<file path="config.mk">
export PLATFORM = ihp-sg13g2
export DESIGN_NAME = mtm_codeload_ctrl
export DESIGN_NICKNAME = d
export VERILOG_FILES = /design/src/rtl/mtm_codeload_pkg.sv /design/src/rtl/mtm_codeload_ctrl_word_asm.sv /design/src/rtl/mtm_codeload_ctrl.sv
export SDC_FILE = /design/constraint.sdc
export NUM_CORES = 1
export LEC_CHECK = 0
export BUFFER_PORTS_ARGS = -buffer_cell sg13g2_buf_4
export CAP_MARGIN = 20
export CORE_MARGIN = 35
export CORE_UTILIZATION = 35
export DETAILED_ROUTE_END_ITERATION = 10
export GPL_ROUTABILITY_DRIVEN = 0
export GPL_TIMING_DRIVEN = 0
export HOLD_SLACK_MARGIN = 0.03
export SYNTH_ARGS = -nofsm -noshare
export SYNTH_HDL_FRONTEND = slang
export SYNTH_SLANG_ARGS = --single-unit
</file>
<file path="constraint.sdc">
create_clock -name clk -period 2.5 [get_ports clk]
set_input_delay 0.125 -clock clk [delete_from_list [all_inputs] [get_ports clk]]
set_output_delay 0.125 -clock clk [all_outputs]
set_load 0.05 [all_outputs]
</file>
<file path="src/rtl/mtm_codeload_pkg.sv">
// -----------------------------------------------------------------------------
// mtm_codeload_pkg
// Shared definitions for the boot-time code loader:
//   - state_t        : loader FSM states
//   - BYTES_PER_WORD : data bytes per 32-bit code word (little-endian)
//   - LAST_BYTE_IDX  : byte-counter value of the final byte of a word
//   - CSUM_INIT      : checksum accumulator start value
//   - csum_update()  : running XOR checksum over every frame byte
// -----------------------------------------------------------------------------
package mtm_codeload_pkg;

    typedef enum logic [2:0] {
        SAMPLE,
        LEN0,
        LEN1,
        DATA,
        CSUM,
        DONE,
        ERROR
    } state_t;

    localparam int         BYTES_PER_WORD = 4;
    localparam logic [1:0] LAST_BYTE_IDX  = 2'(BYTES_PER_WORD - 1);
    localparam logic [7:0] CSUM_INIT      = 8'h00;

    function automatic logic [7:0] csum_update(input logic [7:0] acc,
                                               input logic [7:0] b);
        return acc ^ b;
    endfunction

endpackage

</file>
<file path="src/rtl/mtm_codeload_ctrl_word_asm.sv">
// -----------------------------------------------------------------------------
// mtm_codeload_ctrl_word_asm
// Byte-to-word assembler. Bytes arrive least-significant first and are
// shifted in from the top, so after four bytes the first one sits in [7:0].
// Ports:
//   clk, rst_n     : clock, asynchronous active-low reset
//   byte_vld       : accept byte_data this cycle
//   byte_data[7:0] : incoming byte
//   byte_cnt[1:0]  : index of the next byte within the current word
//   word[31:0]     : assembled word, meaningful while word_vld is high
//   word_vld       : one-cycle strobe, the cycle after the 4th byte
// -----------------------------------------------------------------------------
module mtm_codeload_ctrl_word_asm
    import mtm_codeload_pkg::*;
(
    input  logic        clk,
    input  logic        rst_n,
    input  logic        byte_vld,
    input  logic [7:0]  byte_data,
    output logic [1:0]  byte_cnt,
    output logic [31:0] word,
    output logic        word_vld
);

    // Control: byte counter and completion strobe
    always_ff @(posedge clk or negedge rst_n) begin
        if (!rst_n) begin
            byte_cnt <= 2'd0;
            word_vld <= 1'b0;
        end else begin
            word_vld <= byte_vld && (byte_cnt == LAST_BYTE_IDX);
            if (byte_vld) begin
                byte_cnt <= byte_cnt + 2'd1;
            end
        end
    end

    // Data: shift register, left unreset; consumers gate it with word_vld
    always_ff @(posedge clk) begin
        if (byte_vld) begin
            word <= {byte_data, word[31:8]};
        end
    end

endmodule

</file>
<file path="src/rtl/mtm_codeload_ctrl.sv">
// -----------------------------------------------------------------------------
// mtm_codeload_ctrl
// Boot-time code loader and code-RAM port arbiter. Holds the core in reset,
// receives LEN_LO, LEN_HI, 4*LEN data bytes and an XOR checksum byte from the
// UART, writes the words to code RAM, then hands the RAM port to the core and
// releases core reset. skip_codeload bypasses loading.
// Optional build macro: CODELOAD_TIMEOUT_EN enables an inter-byte timeout
// of TIMEOUT_CYCLES idle cycles in LEN1/DATA/CSUM.
// Ports:
//   clk, rst_n                 : clock, asynchronous active-low reset
//   skip_codeload              : strap, sampled on the first edge after reset
//   rx_data_valid/rx_data      : UART byte strobe and data
//   rx_error                   : UART framing error strobe
//   core_ram_ce/we/addr/wdata  : core-side RAM request
//   ram_ce/we/addr/wdata       : RAM port (loader before DONE, core after)
//   core_rst_n                 : registered core reset, active low
//   load_done                  : RAM owned by the core
//   load_error                 : sticky load failure
//   words_loaded               : number of words written by the loader
// -----------------------------------------------------------------------------
module mtm_codeload_ctrl
    import mtm_codeload_pkg::*;
#(
    parameter int ADDR_W         = 12,
    parameter int DEPTH          = 4096,
    parameter int TIMEOUT_CYCLES = 1000000
) (
    input  logic              clk,
    input  logic              rst_n,
    input  logic              skip_codeload,
    input  logic              rx_data_valid,
    input  logic [7:0]        rx_data,
    input  logic              rx_error,
    input  logic              core_ram_ce,
    input  logic              core_ram_we,
    input  logic [ADDR_W-1:0] core_ram_addr,
    input  logic [31:0]       core_ram_wdata,
    output logic              ram_ce,
    output logic              ram_we,
    output logic [ADDR_W-1:0] ram_addr,
    output logic [31:0]       ram_wdata,
    output logic              core_rst_n,
    output logic              load_done,
    output logic              load_error,
    output logic [ADDR_W:0]   words_loaded
);

    if (DEPTH < 1 || DEPTH > (1 << ADDR_W) || TIMEOUT_CYCLES < 1) begin : g_param_check
        $error("mtm_codeload_ctrl: DEPTH must be 1..2**ADDR_W and TIMEOUT_CYCLES >= 1");
    end

    state_t      state;
    logic [7:0]  len_lo;
    logic [15:0] len;
    logic [7:0]  acc;

    logic        byte_vld;
    logic [1:0]  byte_cnt;
    logic [31:0] word;
    logic        word_vld;
    logic        last_word;
    logic [15:0] len_rx;
    logic        timed_out;

    assign byte_vld  = (state == DATA) && rx_data_valid && !rx_error;
    assign len_rx    = {rx_data, len_lo};
    // The word being completed is always words_loaded: the previous write has
    // retired at least three cycles before the next word's final byte.
    assign last_word = (32'(words_loaded) == 32'(len) - 32'd1);

    mtm_codeload_ctrl_word_asm u_word_asm (
        .clk       (clk),
        .rst_n     (rst_n),
        .byte_vld  (byte_vld),
        .byte_data (rx_data),
        .byte_cnt  (byte_cnt),
        .word      (word),
        .word_vld  (word_vld)
    );

`ifdef CODELOAD_TIMEOUT_EN
    logic [31:0] to_cnt;

    // Idle-cycle counter; cleared by every byte and while leaving SAMPLE
    always_ff @(posedge clk or negedge rst_n) begin
        if (!rst_n) begin
            to_cnt <= 32'd0;
        end else if (rx_data_valid || state == SAMPLE) begin
            to_cnt <= 32'd0;
        end else if (to_cnt != '1) begin
            to_cnt <= to_cnt + 32'd1;
        end
    end

    assign timed_out = (state inside {LEN1, DATA, CSUM}) && !rx_data_valid &&
                       (to_cnt == 32'(TIMEOUT_CYCLES - 1));
`else
    assign timed_out = 1'b0;
`endif

    // Loader FSM with registered status outputs
    always_ff @(posedge clk or negedge rst_n) begin
        if (!rst_n) begin
            state        <= SAMPLE;
            len_lo       <= 8'd0;
            len          <= 16'd0;
            acc          <= CSUM_INIT;
            words_loaded <= '0;
            load_done    <= 1'b0;
            load_error   <= 1'b0;
            core_rst_n   <= 1'b0;
        end else begin
            load_done  <= (state == DONE);
            core_rst_n <= (state == DONE);
            load_error <= (state == ERROR);

            if (word_vld) begin
                words_loaded <= words_loaded + 1'b1;
            end

            case (state)
                SAMPLE: state <= skip_codeload ? DONE : LEN0;
                LEN0: begin
                    if (rx_error) begin
                        state <= ERROR;
                    end else if (rx_data_valid) begin
                        len_lo <= rx_data;
                        acc    <= csum_update(acc, rx_data);
                        state  <= LEN1;
                    end
                end
                LEN1: begin
                    if (rx_error) begin
                        state <= ERROR;
                    end else if (rx_data_valid) begin
                        len <= len_rx;
                        acc <= csum_update(acc, rx_data);
                        if (32'(len_rx) > 32'(DEPTH)) begin
                            state <= ERROR;
                        end else if (len_rx == 16'd0) begin
                            state <= CSUM;
                        end else begin
                            state <= DATA;
                        end
                    end
                end
                DATA: begin
                    if (rx_error) begin
                        state <= ERROR;
                    end else if (rx_data_valid) begin
                        acc <= csum_update(acc, rx_data);
                        // Leave on the final byte so a checksum byte arriving
                        // back-to-back during the RAM write is not missed.
                        if (byte_cnt == LAST_BYTE_IDX && last_word) begin
                            state <= CSUM;
                        end
                    end
                end
                CSUM: begin
                    if (rx_error) begin
                        state <= ERROR;
                    end else if (rx_data_valid) begin
                        state <= (rx_data == acc) ? DONE : ERROR;
                    end
                end
                default: state <= state;
            endcase

            if (timed_out) begin
                state <= ERROR;
            end
        end
    end

    // RAM port: loader write strobe before DONE, combinational core path after
    always_comb begin
        if (load_done) begin
            ram_ce    = core_ram_ce;
            ram_we    = core_ram_we;
            ram_addr  = core_ram_addr;
            ram_wdata = core_ram_wdata;
        end else begin
            ram_ce    = word_vld;
            ram_we    = word_vld;
            ram_addr  = word_vld ? words_loaded[ADDR_W-1:0] : '0;
            ram_wdata = word_vld ? word : 32'd0;
        end
    end

endmodule

</file>
==> results of run 1 <==
power breakdown:
group,internal [mW],switching [mW]
logic,0.751,0.826
clock network,0.970,0.436
registers,2.52,0.260
worst max-delay path, cell delays in order, from the launching register on:
cell and delay [ps]:
dfrbpq_1 220, buf_1 120, buf_1 140, buf_1 210, buf_1 160, buf_1 250
a22oi_1 140, inv_1 60, buf_4 130
stage by stage:
stage | instance area, µm² | std cells | setup WS [ps] | hold slack [ps]
3_5_place_dp | 10300 | 619 | 815.3 | 281.9
4_1_cts | 11110 | 647 | 620.4 | 110.1
6_report | 11110 | 647 | 655.2 | 123.4
2_1_floorplan | 8511 | 484 | 1021 | 222.0
3_3_place_gp | 10120 | 595 | 831.5 | 272.6
5_1_grt | 11110 | 647 | 509.6 | 121.2
worst paths after layout:
kind | start | endpoint | slack, ps | cells after the start
max reg2reg | len[1] | state[0] | 810 | 8
max in group asynchronous | rst_n | len[4] | 1650 | 5
max | load_done | ram_wdata[30] | 660 | 8
min in group asynchronous | rst_n | u_word_asm.word_vld | 160 | 2
min reg2reg | acc[3] | acc[3] | 290 | 1
min | rx_data[6] | acc[6] | 120 | 3
state kept, by name (all words and copies together) (netlist names):
name,flops
acc,8
len,16
len_lo,8
load_done,1
load_error,1
state,3
u_word_asm.byte_cnt,2
u_word_asm.word,32
u_word_asm.word_vld,1
words_loaded,13
cell families after synthesis:
logic type,Yosys count,synth area share (%)
AOI/OAI and AO/OA,70,8.872
xor gates and xnor gates,43,7.534
buffers and inverters,91,8.300
DFF,85,50.26
muxes,61,13.40
other,1,0.08760
and+or+nand+nor,102,11.54
routing by layer:
metal / up-vias / part of all wire, % / global-route usage [%]
Metal1: 1963 / - / -
Metal2: 1748 / 55 / 14.03
Metal3: 51 / 43 / 8.287
Metal4: 2 / 1.6 / 0
Metal5: - / 0.064 / 0
placed cells by master (no fill, tap or decap), types with 2 or more instances in the layout:
cell      count
a22oi_1      43
tiehi        32
and3_1        4
nand2b_1      2
nor4_1        4
buf_1        60
a21o_1        5
nand2_1      26
and2_1        4
nand3b_1      6
xnor2_1      34
inv_1        61
and4_1        2
buf_2         2
buf_16       19
mux2_1       59
o21ai_1      18
mux2_2        2
nor2b_1       6
nand4_1       9
dfrbpq_1     85
nand3_1       9
nor3_1        8
xor2_1        9
buf_4       111
a21oi_1       3
or2_1         4
nor2_1       14
final cells by class:
| class | count | area (µm²) |
|---|---|---|
| multi-input combinational | 276 | 3427 |
| clock buffer | 17 | 749.3 |
| timing repair buffer | 135 | 1785 |
| sequential | 85 | 4164 |
| tie | 32 | 232.2 |
| buffer | 41 | 415.5 |
| fill | 1300 | 11540 |
| inverter | 50 | 272.2 |
| clock inverter | 11 | 59.88 |
==> flow_results.org, run 1 <==
** Final layout
- In the final layout, the share of cells above drive strength 1 is 21.33%.
- Layout overhead on the synthesized area :: 34.03%
- In the final design database the tool counted 697 nets.
- Cells fill 49.05% of the core in the end.
- Ant diodes :: 0

** Floorplanning
- Die height :: between 200 and 250 µm
- The initialized floorplan defines 39 standard-cell rows.
- Number of tap cells added at floorplan :: 0
- Starting density of the core :: 36.59%
- The floorplan step set the die width to 223.9 µm.
- Die area :: 0.05012 mm²
- Number of top-level pins :: 121
- Core region area :: 0.02264 mm²

** Logic synthesis
- Synthesis instantiated 32 different standard cells from the library.
- Synthesis produced a netlist whose cell count is 453.
- Top cell types by occurrence after synthesis :: 85 x dfrbpq_1, 59 x mux2_1, 50 x inv_1
- Most frequent cell after synthesis :: dfrbpq_1
- Netlist area before placement :: 0.008286 mm²
- For this run, the number of Yosys warnings is 1.
- The synthesized design spends more area on one cell type than any other, namely dfrbpq_1.
- Most common flop cell mapped by yosys :: dfrbpq_1
- Counting flops and latches in the post-synthesis netlist gives 85.
- Of the post-synthesis cell area, the dominant cell type holds 50.26%.
- Sequential share of the synthesized area :: 50.26%
- Synth area leaders :: dfrbpq_1 50%, mux2_1 13%, xnor2_1 6.0%
- Averaged over all synthesized cells, the footprint is 18.29 µm².

** Clock tree
- Setup bufs post-CTS :: 0
- CTS placed an instance of buf_8 at the clock tree root.
- Clock-pin slew was measured on the worst setup and hold paths at 30 ps.
- Number of cells upsized or downsized after cts :: 0
- In this run, post-CTS hold repair placed 0 buffers.
- The longest clock path from root to sink contains 2 buffers.
- Clock tree from TritonCTS :: built
- Buffers inserted during clock tree synthesis total 17.
- Worst-skew pair later-pin latency :: 290 ps
- The clock net in this run drives a total of 85 sinks.
- The H-tree was split into 4 levels.

** Routing
- The detail route stage leaves a number of antenna-violating nets equal to 0.
- Summed over all nets, wire length on Metal4 after detailed routing comes to 336 µm.
- The first routing iteration left 169 violations.
- For this block, wires on Metal2 add up to 11.29 mm.
- Before antenna repair, the detailed router went through 4 iterations.
- In the routed design, unresolved DRC markers number 0.
- Wires add up to 20.40 mm.
- Via/cell ratio :: about 5.8
- After detailed routing, the average wire length per cell comes to between 30 and 40 µm.
- The detailed router placed 3764 vias in this run.
- Routed wire length on Metal3 :: 8.759 mm

** STA
- Period minus WS final :: 1845 ps
- Setup violations remaining at the end of the flow were counted as 0.
- For the pin with the worst max-slew slack, the measured transition is around 320 ps.
- Fin. max-slew vios :: 0
- Hold violation count in the final report :: 0
- Setup repair after global routing missed its margin :: no
- Sum of negative setup slack :: 0 ps
- Relative slew slack :: 87.31%
- The max-fanout violation count came to 1.
- Post-route clock period utilization :: 73.79%
- Static timing analysis puts the maximum clock frequency at between 500 and 600 MHz.
- Clock tree skew after final layout :: 4.245 ps

** Critical path
- Required @ worst endpoint :: 2380 ps
- Data arrives at the worst endpoint at between 1500 and 2000 ps.
- Of all nets on the critical path, the largest fanout is 8.
- Setup crit start kind :: register
- Start-to-end type of the worst setup path :: register to output port
- STA classifies the critical path endpoint as an output port.

** Run
- Max-cap violations in this run came to 0.

** Power
- Static Leak :: 806.0 nW
- Post-layout power :: between 5 and 6 mW
- IR analysis of the VDD net gives a maximum drop of ~10000 µV.
- PD cells :: 518.8 mW/mm²

** GRT
- Global routing finished with a remaining overflow of 0.
- Global routing consumed, over all layers together, 5.432% of the routing resources.
- The first global-routing pass estimated 30.38 mm of wire.
- Entering global routing, the biggest net connects 17 pins.
- Number of global-route vias before repair :: 3893
- The number of antenna violations at the first check in global routing is 0.

** Status
- Failing checks :: fanout limit
- Run status :: finished with violations

** Place
- In this run the tool buffered the top-level ports with 111 buffer cells.
- After legalization and detailed placement, the total HPWL measured 16.96 mm.

** Min path
- The worst hold path belongs to the class primary input to register.
Power figures use the tool's default switching activity.
==> inputs of run 2 (changes only) <==
--- a/config.mk
+++ b/config.mk
@@ -5,6 +5,7 @@
 export SDC_FILE = /design/constraint.sdc
 export NUM_CORES = 1
 export LEC_CHECK = 0
+export ABC_AREA = 1
 export BUFFER_PORTS_ARGS = -buffer_cell sg13g2_buf_4
 export CAP_MARGIN = 20
 export CORE_MARGIN = 35
==> constraint.sdc (replaced) <==
create_clock -name clk -period 1.6 [get_ports clk]
set_input_delay 0.08 -clock clk [delete_from_list [all_inputs] [get_ports clk]]
set_output_delay 0.08 -clock clk [all_outputs]
set_load 0.05 [all_outputs]
==> run 2 against run 1 <==
Net effect:
- the run ends with fanout limit, setup timing unresolved
- register-to-register slack got worse by 910 ps
- die area decreased by 0.55%
- utilization increased by 1.7 points
- sequential power increased by 52%
- highest routed layer is now Metal4
- synthesized cell count increased by 25%
- clock power increased by 56%
- combinational power increased by 61%
- global-route usage increased by 0.073 points
- sequential share of layout area decreased by 1.1 points
- largest cell class unchanged
- total power increased by 55%
- clock skew increased by 4.7 ps
==> flow_results.org, run 2 <==
** Logic synthesis
- Synth Warn # :: 1 (unchanged)
- Cell accounting for the most synthesized area :: dfrbpq_1
- The register area share after synthesis is 50.66% (+0.40 points).
- Most common flop cell mapped by yosys :: dfrbpq_1
- Cells after synthesis :: 567 (+25%)
- By area, the combinational part of the netlist is dominated by simple AND/OR/NAND/NOR gates.
- The complex-gate fraction of the synthesized area was 12.58% (+3.7 points).
- The number of synthesized register bits came to 85 (unchanged).
- Syn_area_per_cell :: 14.50 µm² (-21%)
- Sorting the synthesized cells by area gives the leading types as dfrbpq_1 51%, nand2_1 13%, o21ai_1 11%.
- The post-synthesis share of cell area spent on xor and xnor gates was 5.828% (-1.7 points).
- Netlist area before placement :: 0.008219 mm² (-0.81%)
- Synth top area share :: 50.66% (+0.40 points)
- Most frequent cell after synthesis :: nand2_1
- The post-synthesis mux area share came to 2.009% (-11 points).
- The simple-gate share of the synthesized area came to 20.79% (+9.3 points).
- The distinct cell type count of the synthesized netlist came to 26 (-19%).
- Counting instances in the post-synthesis netlist gives the leading cell types as 151 x nand2_1, 104 x o21ai_1, 85 x dfrbpq_1.

** Clock tree
- The number of buffers added by the clock tree synthesis step was 17 (unchanged).
- Clock H-tree levels :: 4 (unchanged)
- The clock latency on the worst-skew pair is 300 ps (about the same).
- The CTS sink count is 85 (unchanged).
- TritonCTS built the clock tree.
- CTS placed an instance of buf_8 at the clock tree root.
- Clock-pin slew of the registers on the worst-case setup and hold paths :: 30 ps (about the same)
- Max clock buf depth :: 2 (unchanged)

** Critical path
- Delay of the slowest cell on the worst path :: 190 ps (-60 ps)
- Required @ worst endpoint :: 1770 ps (-610 ps)
- Dominant cell type by count on the critical path :: nand2_2
- The worst setup path is captured at a register.
- Worst setup path startpoint :: len[3]
- The endpoint arrival time on the critical path was 1870 ps (+150 ps).
- The highest net fanout along the worst path is 4 (-4).
- Slowest cell on the critical path :: nand4_1
- The critical path in this run is classified as register to register.
- Setup crit start kind :: register
- Cell-by-cell listing of the critical path :: inv_1 -> nand4_1 -> nor3_2 -> buf_2 -> nand4_1 -> nand2_2 -> buf_1 -> buf_1 -> nand3_1 -> nand2_2 -> nor2_2 -> nand3_1 -> nand2_2 -> nand2_2 -> nand2_2 -> nand2_2
- In this run the critical register-to-register path is launched from len[3].

** Status
- Run status :: finished with violations
- Failing checks :: fanout limit, setup timing

** Routing
- Routed wire length on Metal3 :: 9.348 mm (+6.7%)
- The first-pass detailed-route iteration total came to 4 (unchanged).
- The number of design rule violations left after detail routing was 0 (unchanged).
- The wire length on Metal4 came to 296 µm (-12%).
- Via/cell ratio :: 5.349 (-8.1%)
- The total detailed-routing wirelength is 20.94 mm (+2.6%).
- The count of nets left with antenna violations after detail routing was 0 (unchanged).
- The vias after detailed routing came to 4220 (+12%).
- Drt first-iter violations :: 190 (+12%)
- Routed Metal2 length :: 11.29 mm (about the same)
- The per-cell routed wire length is 26.53 µm (-16%).

** STA
- Relative slew slack :: 87.69% (+0.37 points)
- Setup repair after global routing missed its margin :: yes
- Number of max-fanout violations in the final report :: 1 (unchanged)
- Pin slew with the least headroom to its limit :: 308.7 ps (-9.354 ps)
- Dividing the final minimum period by the clock period gives 106.3%.
- Setup ws final :: -100.1 ps (-755.4 ps)
- The worst hold-check slack was 47.76 ps (-75.65 ps).
- The hold violation count in the final report was 0 (unchanged).
- The post-route clock skew is 8.965 ps (+4.720 ps).
- Period minus WS final :: 1700 ps
- The number of slew-limit violations in the final report came to 0 (unchanged).
- Achievable frequency :: approximately 590 MHz
- The number of endpoints failing setup at the final stage came to 3 (+3).

** Final layout
- Registers with the most flip-flops :: u_word_asm.word x32, len x16, words_loaded x13
- Number of filler instances in the final layout :: 1312 (+0.92%)
- Max reg flops :: 32 (unchanged)
- Layout overhead on the synthesized area :: 39.32%
- Ant diodes :: 0 (unchanged)
- Final core utilization :: 50.73% (+1.7 points)
- Most common cell after layout, fill and taps aside :: nand2_1
- Leaving out fill and tap cells, the most frequent cells in the layout are 136 x nand2_1, 124 x buf_4, 104 x o21ai_1.
- The number of nets in the layout was 839 (+20%).
- The fraction of final layout cells sized beyond drive strength 1 came to 22.81% (+1.5 points).
- Largest Register :: u_word_asm.word

** Floorplanning
- Number of tap cells added at floorplan :: 0 (unchanged)
- The floorplan die area was 0.04984 mm² (-0.55%).
- The boundary pin count came to 121 (unchanged).
- Starting density of the core :: 36.41% (-0.18 points)
- Core region area :: 0.02257 mm² (-0.31%)
- The width of the chip came to 223.2 µm (-0.28%).
- The vertical die dimension came to 223.2 µm (-0.28%).
- Floorplan row count :: 39 (unchanged)

** Power
- Maximum resistive drop on vdd :: 12280 µV (+18%)
- Static Leak :: 777.4 nW (-3.5%)
- The cell area power density was 781.6 mW/mm² (+51%).

** Min path
- The min-delay analysis places its worst path in the category primary input to register.
- Min-Delay Startpoint :: rx_data[5]

** Run
- # Max-Cap Violations :: 0 (unchanged)

** GRT
- Tot GR Track Use :: 5.506% (+0.073 points)
- The total global routing overflow is 0 (unchanged).
- The number of antenna violations at the first check in global routing came to 0 (unchanged).
- The first-pass GRT wire length is 31.39 mm (+3.3%).
- The pin count of the biggest net entering global routing came to 17 (unchanged).
- Number of global-route vias before repair :: 4447 (+14%)

** Place
- The port buffer count came to 119 (+7.2%).
- Total half-perimeter wirelength after legalization and detailed placement :: 17.35 mm (+2.3%)
==> run 2: routing by layer <==
layer | vias up | share of wire (%) | global-route usage [%]
Metal5 | - | 0 | 0
Metal4 | 0 | 1.4 | 0
Metal3 | 56 | 45 | 8.938
Metal2 | 1880 | 54 | 13.55
Metal1 | 2284 | - | -
==> run 2: final timing paths <==
| path | slack (ps) | endpoint | depth (start not counted) |
|---|---|---|---|
| worst min register to register | 290 | u_word_asm.byte_cnt[1] | 1 |
| worst max register to register | -100 | state[2] | 16 |
| min in group asynchronous | 290 | words_loaded[9] | 3 |
| max in group asynchronous | 910 | u_word_asm.byte_cnt[1] | 4 |
| worst max-delay path | -100 | state[2] | 16 |
| worst min-delay path | 50 | len_lo[5] | 3 |
==> run 2: layout make-up <==
cell class | instances | area (µm²) | area share, %
Buffer | 25 | 210.5 | 1.838
Clock buffer | 17 | 749.3 | 6.544
Clock inverter | 11 | 59.88 | 0.5229
Inverter | 81 | 442.7 | 3.866
Multi-Input combinational cell | 373 | 3478 | 30.38
Sequential cell | 85 | 4169 | 36.41
Tie cell | 32 | 232.2 | 2.028
Timing Repair Buffer | 165 | 2108 | 18.41
==> run 2: logic make-up (layout without fill, tap and decap cells) <==
family | count (synthesis) | in the layout
buf+inv | 108 | 299
simple gates | 218 | 218
xor+xnor | 33 | 33
other cells | 1 | 32
compound gates | 113 | 113
flops | 85 | 85
mux | 9 | 9
==> run 2: worst max-delay path, delay by kind of cell, from the launching register on <==
family / cells / cell delay (ps)
simple gates: 12 / 1060
flops: 1 / 180
buf+inv: 4 / 340
==> run 2: where the power goes <==
group | switching [mW] | internal (mW)
Sequential | 0.317 | 3.90
Combinational | 1.54 | 0.994
Clock | 0.681 | 1.51
Total | 2.54 | 6.41
==> run 2: metrics by stage <==
step / instance area, µm² / total power [mW] / worst slack (ps) / setup TNS [ps] / instances
floorplan: 8444 / 5.764 / 53.60 / 0 / 598
global placement: 10170 / 6.515 / -117.8 / -332.2 / 717
detailed placement: 10400 / 6.639 / -168.1 / -2513 / 748
CTS: 11350 / 8.936 / -113.7 / -315.4 / 787
global route: 11450 / 9.395 / -255.4 / -748.8 / 789
finish: 11450 / 8.950 / -100.1 / -289.5 / 789
==> run 2: repair_timing <==
action | in CTS | in global routing
setup buffers | 11 | 3
resized for setup | 20 | 22
hold buffers | 0 | 1
setup endpoints to repair | 68 | 63
pin swaps | 13 | 12
hold endpoints to repair | 0 | 1
==> inputs of run 3 (changes only) <==
--- a/config.mk
+++ b/config.mk
@@ -9,11 +9,12 @@
 export BUFFER_PORTS_ARGS = -buffer_cell sg13g2_buf_4
 export CAP_MARGIN = 20
 export CORE_MARGIN = 35
-export CORE_UTILIZATION = 35
+export CORE_UTILIZATION = 49
 export DETAILED_ROUTE_END_ITERATION = 10
 export GPL_ROUTABILITY_DRIVEN = 0
 export GPL_TIMING_DRIVEN = 0
 export HOLD_SLACK_MARGIN = 0.03
+export PLACE_DENSITY = 0.78
 export SYNTH_ARGS = -nofsm -noshare
 export SYNTH_HDL_FRONTEND = slang
 export SYNTH_SLANG_ARGS = --single-unit
==> run 3 against run 2 <==
Net effect:
- the flow still finishes with violations (fanout limit, setup timing)
- global-route usage rose by 1.2 points
- final area down 2.3%
- register-to-register slack better by 40 ps
- fmax grew 2.2%
- via count up 2.2%
- critical path depth fell by 1
- utilization grew 19 points
- largest cell class unchanged
- highest routed layer unchanged
==> flow_results.org, run 3 (synthesis results as in run 2) <==
** Status
- The run finished, with violations left.
- Failing checks :: fanout limit, setup timing

** STA
- The number of endpoints failing setup at the final stage was 3 (unchanged).
- The number of slew-limit violations in the final report was 0 (unchanged).
- Post-route clock period utilization :: 104.0% (-2.3 points)
- Achievable frequency :: 601.2 MHz (+2.2%)
- The least setup slack across all paths after layout came to -63.39 ps (+36.75 ps).
- The max-fanout violation count was 1 (unchanged).
- Pin slew with the least headroom to its limit :: 298.2 ps (-10.55 ps)
- Relative slew slack :: 88.11% (+0.42 points)
- Clock tree skew after final layout :: 8.681 ps (-0.2846 ps)
- Setup repair after global routing missed its margin :: yes
- The hold violation count in the final report is 0 (unchanged).
- The final period demand of the worst path came to 1663 ps (-36.75 ps).
- Sum of negative setup slack :: -187.3 ps (+102.2 ps)

** Clock tree
- TritonCTS built the clock tree.
- Clock H-tree levels :: 4 (unchanged)
- Max clock buf depth :: 2 (unchanged)
- Root cell of the clock tree :: buf_4
- Clk sink count :: 85 (unchanged)
- Clock-pin slew of the registers on the worst-case setup and hold paths :: 30 ps (about the same)
- Number of buffers created by CTS :: 17 (unchanged)
- The clock latency on the worst-skew pair came to 340 ps (+40 ps).

** Final layout
- Counting flops per register, the top entry is u_word_asm.word.
- Ant diodes :: 0 (unchanged)
- Share of cells above drive strength 1 :: 22.29% (-0.52 points)
- The number of fill cells came to 792 (-40%).
- The number of flip-flops under the largest register name was 32 (unchanged).
- The utilization after layout was 69.46% (+19 points).
- The number of nets in the layout came to 844 (+0.60%).
- Compared with the post-synthesis result, the final layout area differs by 36.11%.
- Registers with the most flip-flops :: u_word_asm.word x32, len x16, words_loaded x13
- Leaving out fill and tap cells, the most frequent cell in the layout is nand2_1.
- In the layout the commonest cells are 141 x nand2_1, 126 x buf_4, 104 x o21ai_1.

** Floorplanning
- Die area :: 0.03981 mm² (-20%)
- The boundary pin count is 121 (unchanged).
- The site row count was 33 (-15%).
- Die height :: 199.5 µm (-11%)
- Number of tap cells added at floorplan :: 0 (unchanged)
- The starting utilization of the core area came to 51.03% (+15 points).
- The core area came to 0.01611 mm² (-29%).
- The width of the chip came to 199.5 µm (-11%).

** GRT
- Final global-route overflow total :: 0 (unchanged)
- Wire length of the first global-routing pass :: 30.19 mm (-3.8%)
- Antenna violations before repair :: 0 (unchanged)
- Tot GR Track Use :: 6.740% (+1.2 points)
- Number of global-route vias before repair :: 4493 (+1.0%)
- Pin count of the biggest net entering global routing :: 17 (unchanged)

** Routing
- Overall routed net length :: 20.20 mm (-3.5%)
- The first-pass detailed-route iteration total is 4 (unchanged).
- DRT antenna net count :: 0 (unchanged)
- The number of design rule violations left after detail routing was 0 (unchanged).
- The average via count per standard cell is 5.432 (+1.6%).
- Overall via count from detail_route :: 4313 (+2.2%)
- Drt first-iter violations :: 282 (+48%)
- The per-cell routed wire length was 25.44 µm (-4.1%).

** Critical path
- Setup crit start kind :: register
- The required time at the endpoint of the critical path is 1830 ps (+60 ps).
- The endpoint arrival time on the critical path was 1890 ps (+20 ps).
- STA classifies the critical path endpoint as a register.
- The highest net fanout along the worst path is 6 (+2).
- Start-to-end type of the worst setup path :: register to register

** Min path
- The worst hold path belongs to the class primary input to register.

** Place
- The port buffer count came to 119 (unchanged).
- The HPWL after detailed placement came to 16.76 mm (-3.4%).

** Power
- The cell area power density was 720.4 mW/mm² (-7.8%).
- The worst supply voltage drop on vdd was 11770 µV (-4.2%).
- The leakage power of the design came to 385.3 nW (-50%).
- Post-layout power :: 8.059 mW (-10%)

** Run
- # Max-Cap Violations :: 0 (unchanged)
[run 3: changes by cell type in the layout (fill, tap and decap cells not counted), moves of 2 or more]
| cell | change |
|---|---|
| buf_8 | +15 |
| inv_2 | +2 |
| inv_1 | -2 |
| nand2_2 | -5 |
| buf_4 | +2 |
| nand2_1 | +5 |
| dlygate4sd3_1 | +7 |
| buf_2 | -2 |
| buf_16 | -16 |
[run 3: through the flow]
stage | cell area, µm² | cells | setup slack, ps | hold slack, ps
2_1_floorplan | 8444 | 598 | 53.60 | 177.0
3_3_place_gp | 10170 | 717 | -95.81 | 269.8
3_5_place_dp | 10400 | 748 | -171.9 | 271.1
4_1_cts | 11100 | 794 | -120.9 | 58.94
5_1_grt | 11190 | 794 | -285.7 | 72.53
6_report | 11190 | 794 | -63.39 | 77.57
[run 3: power by group]
group          total, mW  internal (mW)  switching [mW]
clock network       1.33          0.775           0.557
logic               2.51          0.982            1.52
registers           4.22           3.90           0.324
total               8.06           5.65            2.40
[run 3: critical path: stages, from the launching register on]
cell	delay, ps
dfrbpq_2	220
nor2_2	60
nand4_1	140
nor3_2	140
buf_1	100
nand4_1	140
nand2_1	90
nand2_1	70
nand2_1	40
nand2_1	50
nor2_1	60
nand3_1	160
nand2_2	90
nand2_2	100
nand2_2	50
nand2_2	40
[run 3: metal layers]
layer   vias to the layer above  wire length (µm)  global-route usage (%)
Metal1                     2290                 -                       -
Metal3                       95              8734                   10.53
Metal5                        -                 0                       0
Metal4                        0               488                 0.07742
Metal2                     1928             10980                   17.04
[run 3: repair_timing]
| action | 4_1_cts | 5_1_grt |
|---|---|---|
| setup endpoints to repair | 69 | 63 |
| hold endpoints to repair | 27 | 0 |
| hold buffers | 8 | 0 |
| resized for setup | 14 | 28 |
| setup buffers | 10 | 2 |
| pin swaps | 9 | 13 |
[run 3: path summary, 6_finish.rpt]
check / slack (ps) / cells after the start / startpoint / endpoint
min in group asynchronous: 150 / 2 / rst_n / words_loaded[8]
max in group asynchronous: 1080 / 4 / rst_n / len[7]
worst min-delay path: 80 / 5 / rx_data_valid / u_word_asm.byte_cnt[1]
worst max register to register: -60 / 15 / len[0] / state[0]
worst max-delay path: -60 / 15 / len[0] / state[0]
worst min register to register: 280 / 1 / u_word_asm.byte_cnt[1] / u_word_asm.byte_cnt[1]
[run 3: area by class of cell]
| type | instances | area, µm² | share of cell area, % |
|---|---|---|---|
| inverter | 81 | 446.3 | 3.990 |
| timing repair buffer | 170 | 2206 | 19.72 |
| clock inverter | 11 | 59.88 | 0.5352 |
| sequential | 85 | 4171 | 37.29 |
| clock buffer | 17 | 391.9 | 3.503 |
| tie | 32 | 232.2 | 2.076 |
| multi-input combinational | 373 | 3464 | 30.96 |
| buffer | 25 | 215.9 | 1.930 |
